--- src/rtl/pc_pkg.sv ---
// Shared types and default vectors for the program-counter unit.
package pc_pkg;

  typedef enum logic [1:0] {
    RUN    = 2'd0,
    HALTED = 2'd1,
    STEP   = 2'd2
  } pc_state_t;

  typedef enum logic [1:0] {
    SEQ  = 2'd0,
    BR   = 2'd1,
    JMP  = 2'd2,
    TRAP = 2'd3
  } npc_sel_t;

  localparam logic [31:0] DEF_RESET_VEC = 32'h0000_002C;
  localparam logic [31:0] DEF_TRAP_VEC  = 32'h0000_0004;

endpackage

--- src/rtl/pc_next_mux.sv ---
// Next-PC selection: trap > jump > branch > sequential,
// with target alignment masking and misalign detection.
module pc_next_mux
  import pc_pkg::*;
#(
  parameter int              XLEN       = 32,
  parameter logic [XLEN-1:0] TRAP_VEC   = XLEN'(DEF_TRAP_VEC),
  parameter int              INST_BYTES = 4
) (
  input  logic [XLEN-1:0] seq_pc,
  input  logic            br_take,
  input  logic [XLEN-1:0] br_target,
  input  logic            jmp_take,
  input  logic [XLEN-1:0] jmp_target,
  input  logic            trap,
  output logic [XLEN-1:0] npc,
  output npc_sel_t        npc_sel,
  output logic            npc_misalign
);

  localparam logic [XLEN-1:0] LOW = XLEN'(INST_BYTES - 1);

  always_comb begin
    npc          = seq_pc;
    npc_sel      = SEQ;
    npc_misalign = 1'b0;
    if (trap) begin
      npc     = TRAP_VEC;
      npc_sel = TRAP;
    end else if (jmp_take) begin
      npc          = jmp_target & ~LOW;
      npc_sel      = JMP;
      npc_misalign = |(jmp_target & LOW);
    end else if (br_take) begin
      npc          = br_target & ~LOW;
      npc_sel      = BR;
      npc_misalign = |(br_target & LOW);
    end
  end

endmodule

--- src/rtl/pc_ctrl.sv ---
// Program counter with trap EPC capture and a debug
// run/halt/single-step state machine.
module pc_ctrl
  import pc_pkg::*;
#(
  parameter int              XLEN       = 32,
  parameter logic [XLEN-1:0] RESET_VEC  = XLEN'(DEF_RESET_VEC),
  parameter logic [XLEN-1:0] TRAP_VEC   = XLEN'(DEF_TRAP_VEC),
  parameter int              INST_BYTES = 4
) (
  input  logic            clk,
  input  logic            rst,
  input  logic            pc_we,
  input  logic            br_take,
  input  logic [XLEN-1:0] br_target,
  input  logic            jmp_take,
  input  logic [XLEN-1:0] jmp_target,
  input  logic            trap,
  input  logic            dbg_halt_req,
  input  logic            dbg_resume,
  input  logic            dbg_step,
  input  logic            dbg_pc_we,
  input  logic [XLEN-1:0] dbg_pc_wdata,
  output logic [XLEN-1:0] pc_out,
  output logic [XLEN-1:0] pc_plus,
  output logic [XLEN-1:0] epc,
  output logic            halted,
  output logic            misalign
);

  pc_state_t       state;
  pc_state_t       nxt;
  logic [XLEN-1:0] npc;
  npc_sel_t        npc_sel;
  logic            npc_misalign;
  logic            commit;

  assign pc_plus = pc_out + XLEN'(INST_BYTES);
  assign commit  = pc_we && (state != HALTED);

  pc_next_mux #(
    .XLEN       (XLEN),
    .TRAP_VEC   (TRAP_VEC),
    .INST_BYTES (INST_BYTES)
  ) u_mux (
    .seq_pc       (pc_plus),
    .br_take      (br_take),
    .br_target    (br_target),
    .jmp_take     (jmp_take),
    .jmp_target   (jmp_target),
    .trap         (trap),
    .npc          (npc),
    .npc_sel      (npc_sel),
    .npc_misalign (npc_misalign)
  );

  always_comb begin
    nxt = state;
    unique case (state)
      RUN:     if (dbg_halt_req) nxt = HALTED;
      STEP:    if (dbg_halt_req || pc_we) nxt = HALTED;
      HALTED: begin
        if (dbg_resume)    nxt = RUN;
        else if (dbg_step) nxt = STEP;
      end
      default: nxt = RUN;
    endcase
  end

  always_ff @(posedge clk) begin
    if (rst) begin
      state    <= RUN;
      pc_out   <= RESET_VEC;
      epc      <= '0;
      halted   <= 1'b0;
      misalign <= 1'b0;
    end else begin
      state    <= nxt;
      halted   <= (nxt == HALTED);
      misalign <= commit && npc_misalign;
      if (commit) begin
        pc_out <= npc;
        if (npc_sel == TRAP) epc <= pc_out;
      end else if (state == HALTED && dbg_pc_we) begin
        pc_out <= dbg_pc_wdata;
      end
    end
  end

endmodule

--- config.mk ---
export PLATFORM = ihp-sg13g2
export DESIGN_NAME = pc_ctrl
export DESIGN_NICKNAME = d
export VERILOG_FILES = /design/src/rtl/pc_pkg.sv /design/src/rtl/pc_next_mux.sv /design/src/rtl/pc_ctrl.sv
export SDC_FILE = /design/constraint.sdc
export NUM_CORES = 1
export LEC_CHECK = 0
export ABC_AREA = 1
export BUFFER_PORTS_ARGS = -buffer_cell sg13g2_buf_4
export CAP_MARGIN = 20
export CORE_ASPECT_RATIO = 0.7
export CORE_MARGIN = 20
export CORE_UTILIZATION = 49
export CTS_CLUSTER_DIAMETER = 150
export DETAILED_ROUTE_END_ITERATION = 10
export HOLD_SLACK_MARGIN = 0.02
export PLACE_DENSITY_LB_ADDON = 0.1
export SYNTH_ARGS = -nofsm -noshare
export SYNTH_HDL_FRONTEND = slang
export SYNTH_SLANG_ARGS = --single-unit
--- constraint.sdc ---
create_clock -name clk -period 3.3 [get_ports clk]
set_input_delay 0.66 -clock clk [delete_from_list [all_inputs] [get_ports clk]]
set_output_delay 0.66 -clock clk [all_outputs]
set_load 0.02 [all_outputs]
# Word level (Yosys, flattened, before mapping)
# Cells that the tools add are included.
[totals]
memories = 0
output_inout_bits = 98
rom_bits = 0
ram_bits = 0
register_bits = 68
elab_cells = 36
latch_bits = 0
[classes]
n_mux = 16
n_addsub = 1
bitwise_logic = 0
n_div = 0
multipliers = 0
magnitude_cmp = 0
shift = 0
n_reduce_logical = 9
n_eq_ne = 5
[ops]
columns = ["op", "count"]
rows = [
  ["32-bit two-way mux", 5],
  ["32-bit by 3-bit adder with 32-bit output (second input constant)", 1],
  ["2-bit two-way mux", 6],
  ["2-bit one-hot mux with 3 select lines", 1],
  ["2-bit by 1-bit equality test with 1-bit output (second input constant)", 2],
  ["2-bit equality test (second input constant)", 2],
  ["1-bit two-way mux", 4],
  ["2-bit OR reduction", 2],
  ["1-bit logical AND", 3],
  ["2-bit logical NOT", 1],
  ["2-bit by 1-bit != test with 1-bit output (second input constant)", 1],
  ["2-bit AND reduction", 1],
  ["2-bit nonzero test", 1],
  ["1-bit logical OR", 1],
]

# Logic depth before layout (Yosys ltp)
# Gate-level depths: netlist (run 1).
[depth]
word_depth = 5
depth_mapped = 16

# Modules after synthesis
# From an unflattened synthesis (run 1), not the netlist that was laid out.
[unflattened]
cells_unflattened = 691
area_unflattened_um2 = 8420.6
[modules_own_cells]
columns = ["mod", "seq_area_each_um2", "area_per_inst_um2", "cells_each", "instances"]
rows = [
  ["pc_ctrl", 3282.2, 6597.2, 455, 1],
  ["pc_next_mux", 0.0, 1823.5, 236, 1],
]

# Least setup slack after synthesis (run 1)
# Ideal clock, no wire load.
[synth_timing]
path_kind = "register to output"
startpoint = "reg pc_out[2]"
endpoint = "out pc_plus[31]"
setup_slack_ps = 629
path_stages_with_launch = 14
t_arrival_ps = 2011
cell_sequence = "dfrbpq_1 -> nand2_2 -> nor3_2 -> nand4_1 -> nor3_2 -> nand4_1 -> nor3_2 -> nand4_1 -> nor3_2 -> nand4_1 -> nor3_2 -> nand2_2 -> nand2_1 -> nand2_2"
[synth_via]
elab_chain_cells = 1
[synth_lines]
columns = ["item", "line", "source"]
rows = [
  ["start, declared", "pc_ctrl.sv:24", "output logic [XLEN-1:0] pc_out,"],
  ["start signal, assigned", "pc_ctrl.sv:82", "pc_out <= npc;"],
  ["start signal, assigned", "pc_ctrl.sv:85", "pc_out <= dbg_pc_wdata;"],
  ["32-bit by 3-bit adder with 32-bit output", "pc_ctrl.sv:38", "assign pc_plus = pc_out + XLEN'(INST_BYTES);"],
  ["end, declared", "pc_ctrl.sv:25", "output logic [XLEN-1:0] pc_plus,"],
]
# No other way between the ends.

# Worst setup path after layout (run 1)
[layout_timing]
startpoint = "reg pc_out[2]"
endpoint = "out pc_plus[28]"
# Same word-level chain as after synthesis.

==> report_table.html, run 1 <==
<table>
<tr><th>Metric</th><th>Value</th></tr>
<tr><th colspan="2">Status</th></tr>
<tr><td>Violations in the final reports</td><td>max-fanout violations</td></tr>
<tr><td>Run status</td><td>finished, violations left</td></tr>
<tr><th colspan="2">Worst setup path</th></tr>
<tr><td>Type of the worst setup path</td><td>reg -&gt; out</td></tr>
<tr><td>Highest-delay cell along the critical path</td><td>dfrbpq_2</td></tr>
<tr><td>Slowest Stage Delay on Critical Path</td><td>roughly 0.20 ns</td></tr>
<tr><td>Cells traversed along the worst timing path</td><td>nand2_2 &gt; nor3_2 &gt; nand4_1 &gt; buf_2 &gt; nor3_2 &gt; nand4_1 &gt; nor3_2 &gt; nand3_1 &gt; nor3_2 &gt; nand3_1 &gt; buf_4 &gt; nor3_2 &gt; nand2_2 &gt; buf_2 &gt; and2_1 &gt; buf_4</td></tr>
<tr><td>Required @ worst endpoint</td><td>between 2 and 3 ns</td></tr>
<tr><td>Most repeated library cell on the critical path</td><td>nor3_2</td></tr>
<tr><td>Worst-path maximum fanout</td><td>4</td></tr>
<tr><td>Kind of launch point of the worst setup path</td><td>register</td></tr>
<tr><td>Data arrival time of the critical path</td><td>around 2.6 ns</td></tr>
<tr><td>Crit. End Element</td><td>primary output</td></tr>
<tr><th colspan="2">Final layout</th></tr>
<tr><td>Filler cell count</td><td>between 500 and 600</td></tr>
<tr><td>Top library cells by usage in the layout, fill and taps aside</td><td>203 x buf_4, 87 x inv_1, 70 x buf_1, 68 x o21ai_1, 67 x tiehi</td></tr>
<tr><td>Most common library cell in the layout ignoring fill and taps</td><td>buf_4</td></tr>
<tr><td>Final nets</td><td>945</td></tr>
<tr><td>Ratio of cells with drive above 1 in the final layout</td><td>0.291</td></tr>
<tr><td>N_diodes</td><td>0</td></tr>
<tr><td>Fin cells</td><td>850</td></tr>
<tr><td>Area growth from synthesis to layout</td><td>61.9%</td></tr>
<tr><th colspan="2">Timing</th></tr>
<tr><td>Worst slew pin tran</td><td>0.425 ns</td></tr>
<tr><td>Number of endpoints with negative hold slack in the final report</td><td>0</td></tr>
<tr><td>Highest clock rate</td><td>309 MHz</td></tr>
<tr><td>Setup violators final</td><td>0</td></tr>
<tr><td>Final max-slew violation count</td><td>0</td></tr>
<tr><td>Fin crit share</td><td>0.981</td></tr>
<tr><td>Max-Slew Margin vs Limit</td><td>0.831</td></tr>
<tr><td>Setup_tns</td><td>0 ns</td></tr>
<tr><td>Final setup skew</td><td>between 0.01 and 0.015 ns</td></tr>
<tr><td>Worst Setup Slack, final</td><td>approximately 0.064 ns</td></tr>
<tr><td>Max-fanout violation count</td><td>1</td></tr>
<tr><td>Tmin final</td><td>approximately 3.2 ns</td></tr>
<tr><td>Hold slack</td><td>0.288 ns</td></tr>
<tr><td>Unrepaired setup endpoints after global routing</td><td>true</td></tr>
<tr><th colspan="2">Route</th></tr>
<tr><td>Final antenna-violating net count</td><td>0</td></tr>
<tr><td>Overall via count from detail_route</td><td>~5000</td></tr>
<tr><td>WL/cell</td><td>between 20 and 30 um</td></tr>
<tr><td>Remaining routing DRC violations</td><td>0</td></tr>
<tr><td>Total detailed-routing wirelength</td><td>approximately 25000 um</td></tr>
<tr><td>Via-per-instance ratio</td><td>about 5.7</td></tr>
<tr><td>Metal2 wire length</td><td>about 12000 um</td></tr>
<tr><td>Length of routed Metal3 wiring</td><td>between 10000 and 15000 um</td></tr>
<tr><td>Detailed-router iteration count before antenna repair</td><td>5</td></tr>
<tr><td>Metal4 wire len</td><td>roughly 1100 um</td></tr>
<tr><td>Starting DRC count in detailed routing</td><td>~350</td></tr>
<tr><th colspan="2">Synth</th></tr>
<tr><td>Fraction of synthesized cell area taken by the top area cell type</td><td>0.449</td></tr>
<tr><td>Netlist area before placement</td><td>7310 um2</td></tr>
<tr><td>Count of synthesis-stage warnings from yosys</td><td>1</td></tr>
<tr><td>Most area-consuming cells after synthesis</td><td>dfrbpq_1 45%, o21ai_1 8.4%, a21oi_1 6.3%, inv_1 5.6%, nand2_1 4.9%</td></tr>
<tr><td>Sequential-to-total area share from yosys stat</td><td>0.449</td></tr>
<tr><td>Number of instances in the synthesized netlist</td><td>517</td></tr>
<tr><td>Post-synthesis sequential element count</td><td>67</td></tr>
<tr><td>Post-synth top area cell</td><td>dfrbpq_1</td></tr>
<tr><td>Count of cell types in the netlist</td><td>25</td></tr>
<tr><td>Average cell area after synthesis</td><td>approximately 14 um2</td></tr>
<tr><th colspan="2">Global routing</th></tr>
<tr><td>Wire length of the first global-routing pass</td><td>35200 um</td></tr>
<tr><td>Metal4 Usage GRT</td><td>0.00399</td></tr>
<tr><td>Total congestion overflow</td><td>0</td></tr>
<tr><td>Initial antenna violation count</td><td>0</td></tr>
<tr><td>Vias in the first global route</td><td>4820</td></tr>
<tr><td>Total routing resource utilization after global routing</td><td>0.122</td></tr>
<tr><td>Largest net degree at the start of global routing</td><td>17</td></tr>
<tr><td>Metal3 GRT Util</td><td>0.194</td></tr>
<tr><td>Global Route Metal2 Usage</td><td>0.301</td></tr>
<tr><td>Grt peak-use layer</td><td>Metal2</td></tr>
<tr><th colspan="2">Pwr</th></tr>
<tr><td>Leakage</td><td>between 200 and 300 nW</td></tr>
<tr><td>Worst ir drop on vdd</td><td>between 3 and 4 mV</td></tr>
<tr><td>Pwr per Cell Area</td><td>between 200 and 250 nW/um2</td></tr>
<tr><td>Final Total Pwr</td><td>about 0.0027 W</td></tr>
<tr><th colspan="2">Floorplan</th></tr>
<tr><td>Core footprint</td><td>around 14000 um2</td></tr>
<tr><td>Placement row count</td><td>26</td></tr>
<tr><td>Chip width</td><td>between 150 and 200 um</td></tr>
<tr><td>Total number of tap cells</td><td>0</td></tr>
<tr><td>Die Ht</td><td>around 140 um</td></tr>
<tr><td>Number of top-level pins</td><td>204</td></tr>
<tr><td>Effective utilization at floorplan</td><td>0.512</td></tr>
<tr><td>Die footprint</td><td>approximately 26000 um2</td></tr>
<tr><th colspan="2">Placement</th></tr>
<tr><td>Final weighted congestion in routability-driven placement</td><td>0.598</td></tr>
<tr><td>Port Buffers</td><td>approximately 200</td></tr>
<tr><td>Detail Placement HPWL</td><td>roughly 19000 um</td></tr>
<tr><td>Total instance count after detailed placement</td><td>791</td></tr>
<tr><td>Placement Setup Slack</td><td>a little over 0.07 ns</td></tr>
<tr><th colspan="2">Flow run</th></tr>
<tr><td>Max-cap violation count</td><td>0</td></tr>
<tr><th colspan="2">CTS</th></tr>
<tr><td>Clock slew at reported path FFs</td><td>0.03 ns</td></tr>
<tr><td>Buffer levels on the longest clock path</td><td>2</td></tr>
<tr><td>Deepest level of the CTS H-tree</td><td>4</td></tr>
<tr><td>Sinks on Clock Net</td><td>67</td></tr>
<tr><td>Number of buffers created by CTS</td><td>17</td></tr>
<tr><td>Clock tree root buffer cell</td><td>buf_8</td></tr>
<tr><td>CTS tree</td><td>done</td></tr>
<tr><td>Worst skew pair latency</td><td>around 0.30 ns</td></tr>
<tr><th colspan="2">Min path</th></tr>
<tr><td>Class of the worst hold path</td><td>reg -&gt; reg</td></tr>
</table>
-- worst paths after layout --
kind                                             start                      end  slack [ns]  cells after the start
worst max-delay path            pc_out[2]$_SDFFE_PP1P_              pc_plus[28]        0.06                     16
worst min-delay path              epc[11]$_SDFFE_PP0P_     epc[11]$_SDFFE_PP0P_        0.29                      2
worst max register to register  pc_out[2]$_SDFFE_PP1P_  pc_out[30]$_SDFFE_PP0P_        0.81                     16
worst min register to register    epc[11]$_SDFFE_PP0P_     epc[11]$_SDFFE_PP0P_        0.29                      2
-- area by class of cell --
type                            instances  area, um2  share of cell area
Clock buffer                           17        749              0.0633
Clock inverter                         13       70.8             0.00598
Inverter                               76        417              0.0352
Multi-Input combinational cell        334       3330               0.281
Sequential cell                        67       3290               0.278
Tie cell                               67        486              0.0411
Timing Repair Buffer                  276       3500               0.295
-- Yosys cell counts (all sizes together) --
| master | number |
|---|---|
| a21o | 19 |
| a21oi | 53 |
| a221oi | 17 |
| a22oi | 31 |
| and2 | 3 |
| buf | 39 |
| dfrbpq | 67 |
| inv | 76 |
| nand2 | 55 |
| nand2b | 3 |
| nand3 | 11 |
| nand4 | 9 |
| nor2 | 22 |
| nor2b | 9 |
| nor3 | 14 |
| o21ai | 68 |
| tiehi | 1 |
| xnor2 | 19 |
| xor2 | 1 |
-- worst max-delay path: cells and delay by family (launching register included) --
kind	cells	cell delay [ns]
DFF	1	0.20
and+or+nand+nor	12	1.65
buffers and inverters	4	0.41
-- through the flow --
| stage | cell area (um2) | utilization |
|---|---|---|
| floorplan | 7790 | - |
| CTS | 11600 | 0.814 |
| global placement | 10800 | 0.754 |
| detailed placement | 10800 | 0.754 |
| finish | 11800 | 0.828 |
| global route | 11800 | 0.828 |
-- what timing repair did --
item,CTS,global route
setup buffers,5,24
hold buffers,0,0
setup endpoints to repair,5,7
resized for setup,0,8
pin swaps,2,18
-- per-layer routing --
metal,up-vias,share of wire
Metal5,-,0.0022
Metal4,8,0.045
Metal3,202,0.45
Metal2,2240,0.51
Metal1,2405,-
-- kinds of logic (layout without fill, tap and decap cells) --
group	count (synthesis)	count (layout)	synth area share
AND/OR/NAND/NOR	126	126	0.150
buffers and inverters	115	382	0.0955
other	1	67	0.000993
flip-flops	67	67	0.449
AO/OA/AOI/OAI	188	188	0.264
XOR/XNOR	20	20	0.0397
-- sequential cells by signal (all words and copies together) (netlist names) --
signal,flops
pc_out,32
misalign,1
state,1
epc,32
halted,1
-- power breakdown --
group / internal [W] / switching, W / total (W)
clock: 0.000736 / 0.000316 / 0.00105
combinational: 0.000211 / 0.000236 / 0.000447
sequential: 0.00117 / 0.0000397 / 0.00121
Power figures use the tool's default switching activity.
==> run 2, diff against run 1 <==
--- a/config.mk
+++ b/config.mk
@@ -10,11 +10,12 @@
 export CAP_MARGIN = 20
 export CORE_ASPECT_RATIO = 0.7
 export CORE_MARGIN = 20
-export CORE_UTILIZATION = 49
+export CORE_UTILIZATION = 51
 export CTS_CLUSTER_DIAMETER = 150
 export DETAILED_ROUTE_END_ITERATION = 10
 export HOLD_SLACK_MARGIN = 0.02
 export PLACE_DENSITY_LB_ADDON = 0.1
 export SYNTH_ARGS = -nofsm -noshare
 export SYNTH_HDL_FRONTEND = slang
+export SYNTH_HIERARCHICAL = 1
 export SYNTH_SLANG_ARGS = --single-unit
==> run 2 against run 1 <==
Net effect:
- the flow still finishes with violations (max-fanout violations)
- die area rose by 8.0%
- total power grew 1.3%
- first-iteration DRC count rose by 29%
- non-clock buffer count shrank 9
- fmax rose by 3.8%
- via count grew 11%
- sequential share of layout area down 1.9 points
- design area grew 7.4%
- flip-flop and latch count unchanged
- wire length increased by 4.3%
==> report_table.html, run 2 <==
<table>
<tr><th>Metric</th><th>Value</th></tr>
<tr><th colspan="2">Status</th></tr>
<tr><td>Run status</td><td>finished, violations left</td></tr>
<tr><td>Violations in the final reports</td><td>max-fanout violations</td></tr>
<tr><th colspan="2">Timing</th></tr>
<tr><td>Final setup skew</td><td>0.0148 ns</td></tr>
<tr><td>Tmin final</td><td>about 3.1 ns</td></tr>
<tr><td>Fin crit share</td><td>0.945</td></tr>
<tr><td>Max-fanout violation count</td><td>1</td></tr>
<tr><td>Worst slew pin tran</td><td>0.219 ns</td></tr>
<tr><td>Max-Slew Margin vs Limit</td><td>0.912</td></tr>
<tr><td>Highest clock rate</td><td>321 MHz</td></tr>
<tr><td>Hold slack</td><td>about 0.29 ns</td></tr>
<tr><td>Final max-slew violation count</td><td>0</td></tr>
<tr><td>Number of endpoints with negative hold slack in the final report</td><td>0</td></tr>
<tr><td>Setup violators final</td><td>0</td></tr>
<tr><th colspan="2">Global routing</th></tr>
<tr><td>Total congestion overflow</td><td>0</td></tr>
<tr><td>Wire length of the first global-routing pass</td><td>38400 um</td></tr>
<tr><td>Largest net degree at the start of global routing</td><td>17</td></tr>
<tr><td>Vias in the first global route</td><td>~5400</td></tr>
<tr><td>Grt peak-use layer</td><td>Metal2</td></tr>
<tr><td>Global Route Metal2 Usage</td><td>0.299</td></tr>
<tr><td>Total routing resource utilization after global routing</td><td>0.120</td></tr>
<tr><td>Metal3 GRT Util</td><td>0.189</td></tr>
<tr><td>Initial antenna violation count</td><td>0</td></tr>
<tr><td>Metal4 Usage GRT</td><td>0.00234</td></tr>
<tr><th colspan="2">Route</th></tr>
<tr><td>Total detailed-routing wirelength</td><td>around 26000 um</td></tr>
<tr><td>Final antenna-violating net count</td><td>0</td></tr>
<tr><td>Detailed-router iteration count before antenna repair</td><td>5</td></tr>
<tr><td>Overall via count from detail_route</td><td>5411</td></tr>
<tr><td>Via-per-instance ratio</td><td>about 5.3</td></tr>
<tr><td>WL/cell</td><td>roughly 25 um</td></tr>
<tr><td>Remaining routing DRC violations</td><td>0</td></tr>
<tr><td>Starting DRC count in detailed routing</td><td>around 450</td></tr>
<tr><th colspan="2">Synth</th></tr>
<tr><td>Post-synth top area cell</td><td>dfrbpq_1</td></tr>
<tr><td>Average cell area after synthesis</td><td>12.2 um2</td></tr>
<tr><td>Synth cell count leaders</td><td>158 x nand2_1, 121 x inv_1, 73 x a21oi_1, 68 x nand3_1, 67 x dfrbpq_1</td></tr>
<tr><td>Synth Flop Type</td><td>dfrbpq_1</td></tr>
<tr><td>Post-synthesis sequential element count</td><td>67</td></tr>
<tr><td>Synthesized-area fraction occupied by and/or/nand/nor cells</td><td>0.325</td></tr>
<tr><td>Number of instances in the synthesized netlist</td><td>691</td></tr>
<tr><td>Share of synthesized area spent on multiplexers</td><td>0</td></tr>
<tr><td>Count of cell types in the netlist</td><td>25</td></tr>
<tr><td>Count of synthesis-stage warnings from yosys</td><td>4</td></tr>
<tr><td>Area share of xor/xnor cells in the synthesized design</td><td>0.0293</td></tr>
<tr><td>Main combinational cell family by area after synthesis</td><td>simple AND/OR/NAND/NOR gates</td></tr>
<tr><td>Compound-Gate Fraction of Synth Area</td><td>0.124</td></tr>
<tr><td>Netlist area before placement</td><td>8420 um2</td></tr>
<tr><td>Most frequently used cell type in the post-synthesis netlist</td><td>nand2_1</td></tr>
<tr><td>Most area-consuming cells after synthesis</td><td>dfrbpq_1 39%, nand2_1 14%, a21oi_1 7.9%, inv_1 7.8%, nand3_1 7.3%</td></tr>
<tr><td>Fraction of synthesized cell area taken by the top area cell type</td><td>0.390</td></tr>
<tr><td>Sequential-to-total area share from yosys stat</td><td>0.390</td></tr>
<tr><th colspan="2">CTS</th></tr>
<tr><td>Buffer levels on the longest clock path</td><td>2</td></tr>
<tr><td>Hold-fix buffer count after cts</td><td>0</td></tr>
<tr><td>Worst skew pair latency</td><td>around 0.30 ns</td></tr>
<tr><td>CTS tree</td><td>done</td></tr>
<tr><td>CTS-repair resized insts</td><td>0</td></tr>
<tr><td>Number of buffers created by CTS</td><td>17</td></tr>
<tr><td>Sinks on Clock Net</td><td>between 60 and 70</td></tr>
<tr><td>Deepest level of the CTS H-tree</td><td>4</td></tr>
<tr><td>Clock tree root buffer cell</td><td>buf_8</td></tr>
<tr><td>Clock slew at reported path FFs</td><td>~0.03 ns</td></tr>
<tr><th colspan="2">Floorplan</th></tr>
<tr><td>Total number of tap cells</td><td>0</td></tr>
<tr><td>Chip width</td><td>roughly 190 um</td></tr>
<tr><td>Number of top-level pins</td><td>204</td></tr>
<tr><td>Die Ht</td><td>between 100 and 150 um</td></tr>
<tr><td>Die footprint</td><td>around 29000 um2</td></tr>
<tr><td>Core footprint</td><td>about 16000 um2</td></tr>
<tr><td>Effective utilization at floorplan</td><td>0.539</td></tr>
<tr><td>Placement row count</td><td>27</td></tr>
<tr><th colspan="2">Worst setup path</th></tr>
<tr><td>Required @ worst endpoint</td><td>around 2.6 ns</td></tr>
<tr><td>Most repeated library cell on the critical path</td><td>nor3_2</td></tr>
<tr><td>Data arrival time of the critical path</td><td>around 2.5 ns</td></tr>
<tr><td>Type of the worst setup path</td><td>reg -&gt; out</td></tr>
<tr><td>Capture point of the worst reg-to-reg path</td><td>pc_out[27]$_SDFFE_PP0P_</td></tr>
<tr><td>Kind of launch point of the worst setup path</td><td>register</td></tr>
<tr><td>Worst-path maximum fanout</td><td>5</td></tr>
<tr><td>Slack of the worst reg-to-reg path</td><td>roughly 0.65 ns</td></tr>
<tr><td>Count of cells along the worst register-to-register path</td><td>20</td></tr>
<tr><td>Cells traversed along the worst timing path</td><td>nand2_2 &gt; nor3_2 &gt; nand4_1 &gt; nor3_2 &gt; nand4_1 &gt; nor3_2 &gt; nand3_1 &gt; buf_4 &gt; nor3_2 &gt; nand3_1 &gt; buf_4 &gt; nor3_1 &gt; xor2_1 &gt; buf_4</td></tr>
<tr><td>Crit. End Element</td><td>primary output</td></tr>
<tr><td>Slowest Stage Delay on Critical Path</td><td>0.25 ns</td></tr>
<tr><td>Startpoint of the worst register-to-register path</td><td>pc_out[3]$_SDFFE_PP1P_</td></tr>
<tr><td>Highest-delay cell along the critical path</td><td>dfrbpq_1</td></tr>
<tr><th colspan="2">Placement</th></tr>
<tr><td>Total instance count after detailed placement</td><td>between 900 and 1000</td></tr>
<tr><td>Final weighted congestion in routability-driven placement</td><td>roughly 0.58</td></tr>
<tr><td>Port Buffers</td><td>~200</td></tr>
<tr><td>Detail Placement HPWL</td><td>approximately 21000 um</td></tr>
<tr><th colspan="2">Final layout</th></tr>
<tr><td>Area growth from synthesis to layout</td><td>50.9%</td></tr>
<tr><td>Registers with the most flip-flops</td><td>epc (32), pc_out (32), state (2)</td></tr>
<tr><td>Most common library cell in the layout ignoring fill and taps</td><td>buf_4</td></tr>
<tr><td>Filler cell count</td><td>~650</td></tr>
<tr><td>Area occupied by multi-input gates</td><td>~4000 um2</td></tr>
<tr><td>Top library cells by usage in the layout, fill and taps aside</td><td>205 x buf_4, 158 x nand2_1, 134 x inv_1, 73 x a21oi_1, 68 x nand3_1</td></tr>
<tr><td>Fin cells</td><td>1013</td></tr>
<tr><td>Final nets</td><td>~1100</td></tr>
<tr><td>Ratio of cells with drive above 1 in the final layout</td><td>0.230</td></tr>
<tr><td>Area taken by flip-flops and latches</td><td>roughly 3300 um2</td></tr>
<tr><td>N_diodes</td><td>0</td></tr>
<tr><th colspan="2">Pwr</th></tr>
<tr><td>Pwr per Cell Area</td><td>216 nW/um2</td></tr>
<tr><td>Leakage</td><td>approximately 290 nW</td></tr>
<tr><td>Worst ir drop on vdd</td><td>5.06 mV</td></tr>
<tr><th colspan="2">Flow run</th></tr>
<tr><td>Max-cap violation count</td><td>0</td></tr>
<tr><th colspan="2">Min path</th></tr>
<tr><td>Destination of the worst hold path</td><td>epc[24]$_SDFFE_PP0P_</td></tr>
<tr><td>Cell depth of the worst hold path</td><td>2</td></tr>
<tr><td>Worst hold start</td><td>epc[24]$_SDFFE_PP0P_</td></tr>
<tr><td>Class of the worst hold path</td><td>reg -&gt; reg</td></tr>
</table>
==> run 2: cell types whose count changed after synthesis, moves of 9 or more <==
cell      before  now
nand2_1       49  158
nand2b_1       3   60
nand3_1       11   68
inv_1         75  121
a22oi_1       31    0
o21ai_1       68   38
a21oi_1       51   73
a221oi_1      17    0
a21o_1        19    3
buf_1         39   28
xnor2_1       19   10
==> run 2: layout make-up <==
| type | count | area share |
|---|---|---|
| multi-input cells | 460 | 0.317 |
| repair buffers | 267 | 0.270 |
| flip-flops and latches | 67 | 0.258 |
| clock buffers | 17 | 0.0590 |
| inverters | 122 | 0.0524 |
| tie cells | 67 | 0.0383 |
| clock inverters | 13 | 0.00557 |
==> run 2: worst max-delay path by stage <==
| stage | startpoint | endpoint | slack, ns |
|---|---|---|---|
| 3_3_place_gp | pc_out[2]$_SDFFE_PP1P_ | pc_plus[31] | 0.41 |
| 2_1_floorplan | pc_out[2]$_SDFFE_PP1P_ | pc_plus[30] | 0.68 |
| 5_1_grt | pc_out[3]$_SDFFE_PP1P_ | pc_plus[31] | -0.07 |
| 6_report | pc_out[3]$_SDFFE_PP1P_ | pc_plus[30] | 0.18 |
| 4_1_cts | pc_out[2]$_SDFFE_PP1P_ | pc_plus[27] | 0.08 |
| 3_5_place_dp | pc_out[2]$_SDFFE_PP1P_ | pc_plus[29] | 0.29 |
==> run 2: worst max-delay path: cells and delay by family, from the launching register on <==
| family | cells | cell delay [ns] |
|---|---|---|
| flip-flops | 1 | 0.25 |
| buffers and inverters | 3 | 0.35 |
| XOR/XNOR | 1 | 0.17 |
| AND/OR/NAND/NOR | 10 | 1.39 |
==> run 2: cell families (layout without fill, tap and decap cells) <==
group,after synthesis,in the layout
buffers and inverters,163,419
flip-flops,67,67
AND/OR/NAND/NOR,329,329
AO/OA/AOI/OAI,114,114
other,1,67
XOR/XNOR,17,17
==> run 2: per-layer routing <==
layer   vias up  wire length, um
Metal2     2416            13000
Metal1     2761                -
Metal3      232            11300
Metal5        -               11
Metal4        2             1220
==> run 2: power breakdown <==
| group | switching (W) | internal, W |
|---|---|---|
| Sequential | 0.0000447 | 0.00117 |
| Clock | 0.000306 | 0.000736 |
| Combinational | 0.000256 | 0.000231 |
==> run 2: timing repair <==
item                       CTS  global route
setup endpoints to repair    5             9
setup buffers                3             3
pin swaps                    1             0
==> run 2: through the flow <==
stage | setup TNS (ns) | utilization | instance area (um2) | setup slack (ns) | power, W
global route | -0.356 | 0.813 | 12700 | -0.0742 | 0.00284
floorplan | 0 | - | 8900 | 0.684 | 0.00146
CTS | 0 | 0.811 | 12700 | 0.0805 | 0.00275
detailed placement | 0 | 0.757 | 11800 | 0.287 | 0.00171
finish | 0 | 0.813 | 12700 | 0.182 | 0.00275
global placement | 0 | 0.757 | 11800 | 0.405 | 0.00169
==> run 3, diff against run 2 <==
--- a/config.mk
+++ b/config.mk
@@ -7,14 +7,14 @@
 export LEC_CHECK = 0
 export ABC_AREA = 1
 export BUFFER_PORTS_ARGS = -buffer_cell sg13g2_buf_4
-export CAP_MARGIN = 20
+export CAP_MARGIN = 10
 export CORE_ASPECT_RATIO = 0.7
 export CORE_MARGIN = 20
 export CORE_UTILIZATION = 51
 export CTS_CLUSTER_DIAMETER = 150
 export DETAILED_ROUTE_END_ITERATION = 10
 export HOLD_SLACK_MARGIN = 0.02
-export PLACE_DENSITY_LB_ADDON = 0.1
+export PLACE_DENSITY = 0.93
 export SYNTH_ARGS = -nofsm -noshare
 export SYNTH_HDL_FRONTEND = slang
 export SYNTH_HIERARCHICAL = 1
==> run 3 against run 2 <==
Net effect:
- the run still ends with max-fanout violations unresolved
- non-clock buffer count is 5 lower
- via count is 3.5% lower
- design area is 0.33% lower
- clock power hardly changed
- flip-flop and latch count stayed put
- core utilization is 0.27 points lower
- global-route usage is 0.41 points lower
- sequential share of layout area is 0.085 points higher
- combinational power is 1% lower
- critical endpoint is now pc_plus[31]
- count of clock-buffer cells in the layout stayed put
==> report_table.html, run 3 (same netlist as run 2, synthesis figures left out) <==
<table>
<tr><th>Metric</th><th>Value</th></tr>
<tr><th colspan="2">Final layout</th></tr>
<tr><td>Top library cells by usage in the layout, fill and taps aside</td><td>204 x buf_4, 158 x nand2_1, 134 x inv_1, 73 x a21oi_1, 68 x nand3_1</td></tr>
<tr><td>Area of all placed cells without fillers</td><td>12700 um2</td></tr>
<tr><td>Area growth from synthesis to layout</td><td>50.4%</td></tr>
<tr><td>Registers with the most flip-flops</td><td>epc (32), pc_out (32), state (2)</td></tr>
<tr><td>Most common library cell in the layout ignoring fill and taps</td><td>buf_4</td></tr>
<tr><td>Fin cells</td><td>roughly 1000</td></tr>
<tr><td>Final nets</td><td>1103</td></tr>
<tr><td>Ratio of cells with drive above 1 in the final layout</td><td>0.231</td></tr>
<tr><td>N_diodes</td><td>0</td></tr>
<tr><th colspan="2">CTS</th></tr>
<tr><td>Deepest level of the CTS H-tree</td><td>4</td></tr>
<tr><td>CTS-repair resized insts</td><td>0</td></tr>
<tr><td>Number of buffers created by CTS</td><td>17</td></tr>
<tr><td>Clock slew at reported path FFs</td><td>0.03 ns</td></tr>
<tr><td>CTS tree</td><td>done</td></tr>
<tr><td>Sinks on Clock Net</td><td>67</td></tr>
<tr><td>Worst skew pair latency</td><td>between 0.2 and 0.3 ns</td></tr>
<tr><td>Clock tree root buffer cell</td><td>buf_8</td></tr>
<tr><td>Buffer levels on the longest clock path</td><td>2</td></tr>
<tr><th colspan="2">Route</th></tr>
<tr><td>Total detailed-routing wirelength</td><td>~25000 um</td></tr>
<tr><td>WL/cell</td><td>24.4 um</td></tr>
<tr><td>Overall via count from detail_route</td><td>between 5000 and 6000</td></tr>
<tr><td>Via-per-instance ratio</td><td>5.18</td></tr>
<tr><td>Starting DRC count in detailed routing</td><td>between 200 and 250</td></tr>
<tr><td>Final antenna-violating net count</td><td>0</td></tr>
<tr><td>Remaining routing DRC violations</td><td>0</td></tr>
<tr><td>Detailed-router iteration count before antenna repair</td><td>4</td></tr>
<tr><th colspan="2">Pwr</th></tr>
<tr><td>Part of the power in the clock network</td><td>0.380</td></tr>
<tr><td>Leakage</td><td>~290 nW</td></tr>
<tr><td>Portion of total power attributed to combinational logic</td><td>0.176</td></tr>
<tr><td>Internal power</td><td>0.00214 W</td></tr>
<tr><td>Worst ir drop on vdd</td><td>roughly 3.2 mV</td></tr>
<tr><td>NetSw</td><td>between 0.0005 and 0.0006 W</td></tr>
<tr><td>Sequential share of power</td><td>0.444</td></tr>
<tr><td>Pwr per Cell Area</td><td>~220 nW/um2</td></tr>
<tr><td>Switching Fraction</td><td>0.219</td></tr>
<tr><th colspan="2">Worst setup path</th></tr>
<tr><td>Highest-delay cell along the critical path</td><td>dfrbpq_1</td></tr>
<tr><td>Data arrival time of the critical path</td><td>2.47 ns</td></tr>
<tr><td>Worst-path maximum fanout</td><td>6</td></tr>
<tr><td>Most repeated library cell on the critical path</td><td>nor3_2</td></tr>
<tr><td>Cells traversed along the worst timing path</td><td>nand2_2 &gt; nor3_2 &gt; nand4_1 &gt; buf_2 &gt; nor3_2 &gt; nand4_1 &gt; buf_2 &gt; nor3_2 &gt; nand3_1 &gt; nor3_2 &gt; nand3_1 &gt; buf_4 &gt; nor2_2 &gt; nand3_1 &gt; nand2_1 &gt; nand2_1 &gt; buf_4</td></tr>
<tr><td>Slowest Stage Delay on Critical Path</td><td>0.25 ns</td></tr>
<tr><td>Type of the worst setup path</td><td>reg -&gt; out</td></tr>
<tr><td>Kind of launch point of the worst setup path</td><td>register</td></tr>
<tr><td>Crit. End Element</td><td>primary output</td></tr>
<tr><td>Required @ worst endpoint</td><td>2.64 ns</td></tr>
<tr><th colspan="2">Global routing</th></tr>
<tr><td>Metal3 GRT Util</td><td>0.201</td></tr>
<tr><td>Grt peak-use layer</td><td>Metal2</td></tr>
<tr><td>Total congestion overflow</td><td>0</td></tr>
<tr><td>Global Route Metal2 Usage</td><td>0.266</td></tr>
<tr><td>Initial antenna violation count</td><td>0</td></tr>
<tr><td>Wire length of the first global-routing pass</td><td>approximately 37000 um</td></tr>
<tr><td>Vias in the first global route</td><td>roughly 5300</td></tr>
<tr><td>Largest net degree at the start of global routing</td><td>17</td></tr>
<tr><td>Metal4 Usage GRT</td><td>0.000781</td></tr>
<tr><td>Total routing resource utilization after global routing</td><td>0.116</td></tr>
<tr><th colspan="2">Placement</th></tr>
<tr><td>Detail Placement HPWL</td><td>20300 um</td></tr>
<tr><td>Total instance count after detailed placement</td><td>972</td></tr>
<tr><td>Area post-placement</td><td>approximately 12000 um2</td></tr>
<tr><td>Final weighted congestion in routability-driven placement</td><td>just over 0.6</td></tr>
<tr><td>Port Buffers</td><td>203</td></tr>
<tr><th colspan="2">Min path</th></tr>
<tr><td>Class of the worst hold path</td><td>reg -&gt; reg</td></tr>
<tr><th colspan="2">Floorplan</th></tr>
<tr><td>Total number of tap cells</td><td>0</td></tr>
<tr><td>Chip width</td><td>between 150 and 200 um</td></tr>
<tr><td>Placement row count</td><td>27</td></tr>
<tr><td>Core footprint</td><td>around 16000 um2</td></tr>
<tr><td>Die Ht</td><td>roughly 150 um</td></tr>
<tr><td>Number of top-level pins</td><td>a little over 200</td></tr>
<tr><td>Effective utilization at floorplan</td><td>0.539</td></tr>
<tr><td>Die footprint</td><td>around 29000 um2</td></tr>
<tr><th colspan="2">Flow run</th></tr>
<tr><td>Max-cap violation count</td><td>0</td></tr>
<tr><th colspan="2">Timing</th></tr>
<tr><td>Fin crit share</td><td>0.948</td></tr>
<tr><td>Highest clock rate</td><td>320 MHz</td></tr>
<tr><td>Final max-slew violation count</td><td>0</td></tr>
<tr><td>Worst slew pin tran</td><td>about 0.2 ns</td></tr>
<tr><td>Number of endpoints with negative hold slack in the final report</td><td>0</td></tr>
<tr><td>Max-Slew Margin vs Limit</td><td>0.919</td></tr>
<tr><td>Setup violators final</td><td>0</td></tr>
<tr><td>Final setup skew</td><td>around 0.0092 ns</td></tr>
<tr><td>Tmin final</td><td>3.13 ns</td></tr>
<tr><td>Max-fanout violation count</td><td>1</td></tr>
<tr><th colspan="2">Status</th></tr>
<tr><td>Violations in the final reports</td><td>max-fanout violations</td></tr>
<tr><td>Run status</td><td>finished, violations left</td></tr>
</table>
## run 3: power groups by stage
| stage | sequential [W] | clock [W] | combinational, W |
|---|---|---|---|
| floorplan | 0.00124 | 0 | 0.000211 |
| global placement | 0.00122 | 0 | 0.000469 |
| detailed placement | 0.00122 | 0 | 0.000476 |
| CTS | 0.00122 | 0.00105 | 0.000480 |
| global route | 0.00122 | 0.00109 | 0.000522 |
| finish | 0.00122 | 0.00104 | 0.000482 |
## run 3: per-stage QoR
| step | setup TNS, ns | hold WS (ns) | setup slack [ns] | total power, W | util |
|---|---|---|---|---|---|
| 5_1_grt | -0.0192 | 0.300 | -0.00822 | 0.00283 | 0.811 |
| 3_3_place_gp | 0 | 0.279 | 0.330 | 0.00169 | 0.755 |
| 2_1_floorplan | 0 | 0.289 | 0.684 | 0.00146 | - |
| 4_1_cts | 0 | 0.292 | 0.0729 | 0.00275 | 0.809 |
| 6_report | 0 | 0.290 | 0.173 | 0.00274 | 0.811 |
| 3_5_place_dp | 0 | 0.283 | 0.206 | 0.00170 | 0.755 |
## run 3: layer usage
metal | up-vias | wire, um
Metal2 | 2342 | 12000
Metal1 | 2750 | -
Metal3 | 127 | 12000
Metal4 | 2 | 624
Metal5 | - | 7
## run 3: what timing repair did
item	4_1_cts	5_1_grt
hold buffers	0	0
setup buffers	3	3
pin swaps	1	2
endpoints found under the setup margin	5	6
## run 3: layout make-up
class                      count  area [um2]
fill                         684        2960
sequential                    67        3280
inverter                     122         666
clock inverter                13        70.8
tie                           67         486
timing repair buffer         262        3390
multi-input combinational    460        4030
clock buffer                  17         749
## run 3: path summary, 6_finish.rpt
path,startpoint,end,slack [ns],cells past startpoint
max,pc_out[2]$_SDFFE_PP1P_,pc_plus[31],0.17,17
min,epc[15]$_SDFFE_PP0P_,epc[15]$_SDFFE_PP0P_,0.29,2
max reg2reg,pc_out[2]$_SDFFE_PP1P_,pc_out[28]$_SDFFE_PP0P_,0.69,22
min reg2reg,epc[15]$_SDFFE_PP0P_,epc[15]$_SDFFE_PP0P_,0.29,2
## run 3: critical path, delay by kind of cell (launching register included)
| family | cells | cell delay (ns) |
|---|---|---|
| DFF | 1 | 0.25 |
| and+or+nand+nor | 13 | 1.49 |
| buffers and inverters | 4 | 0.43 |
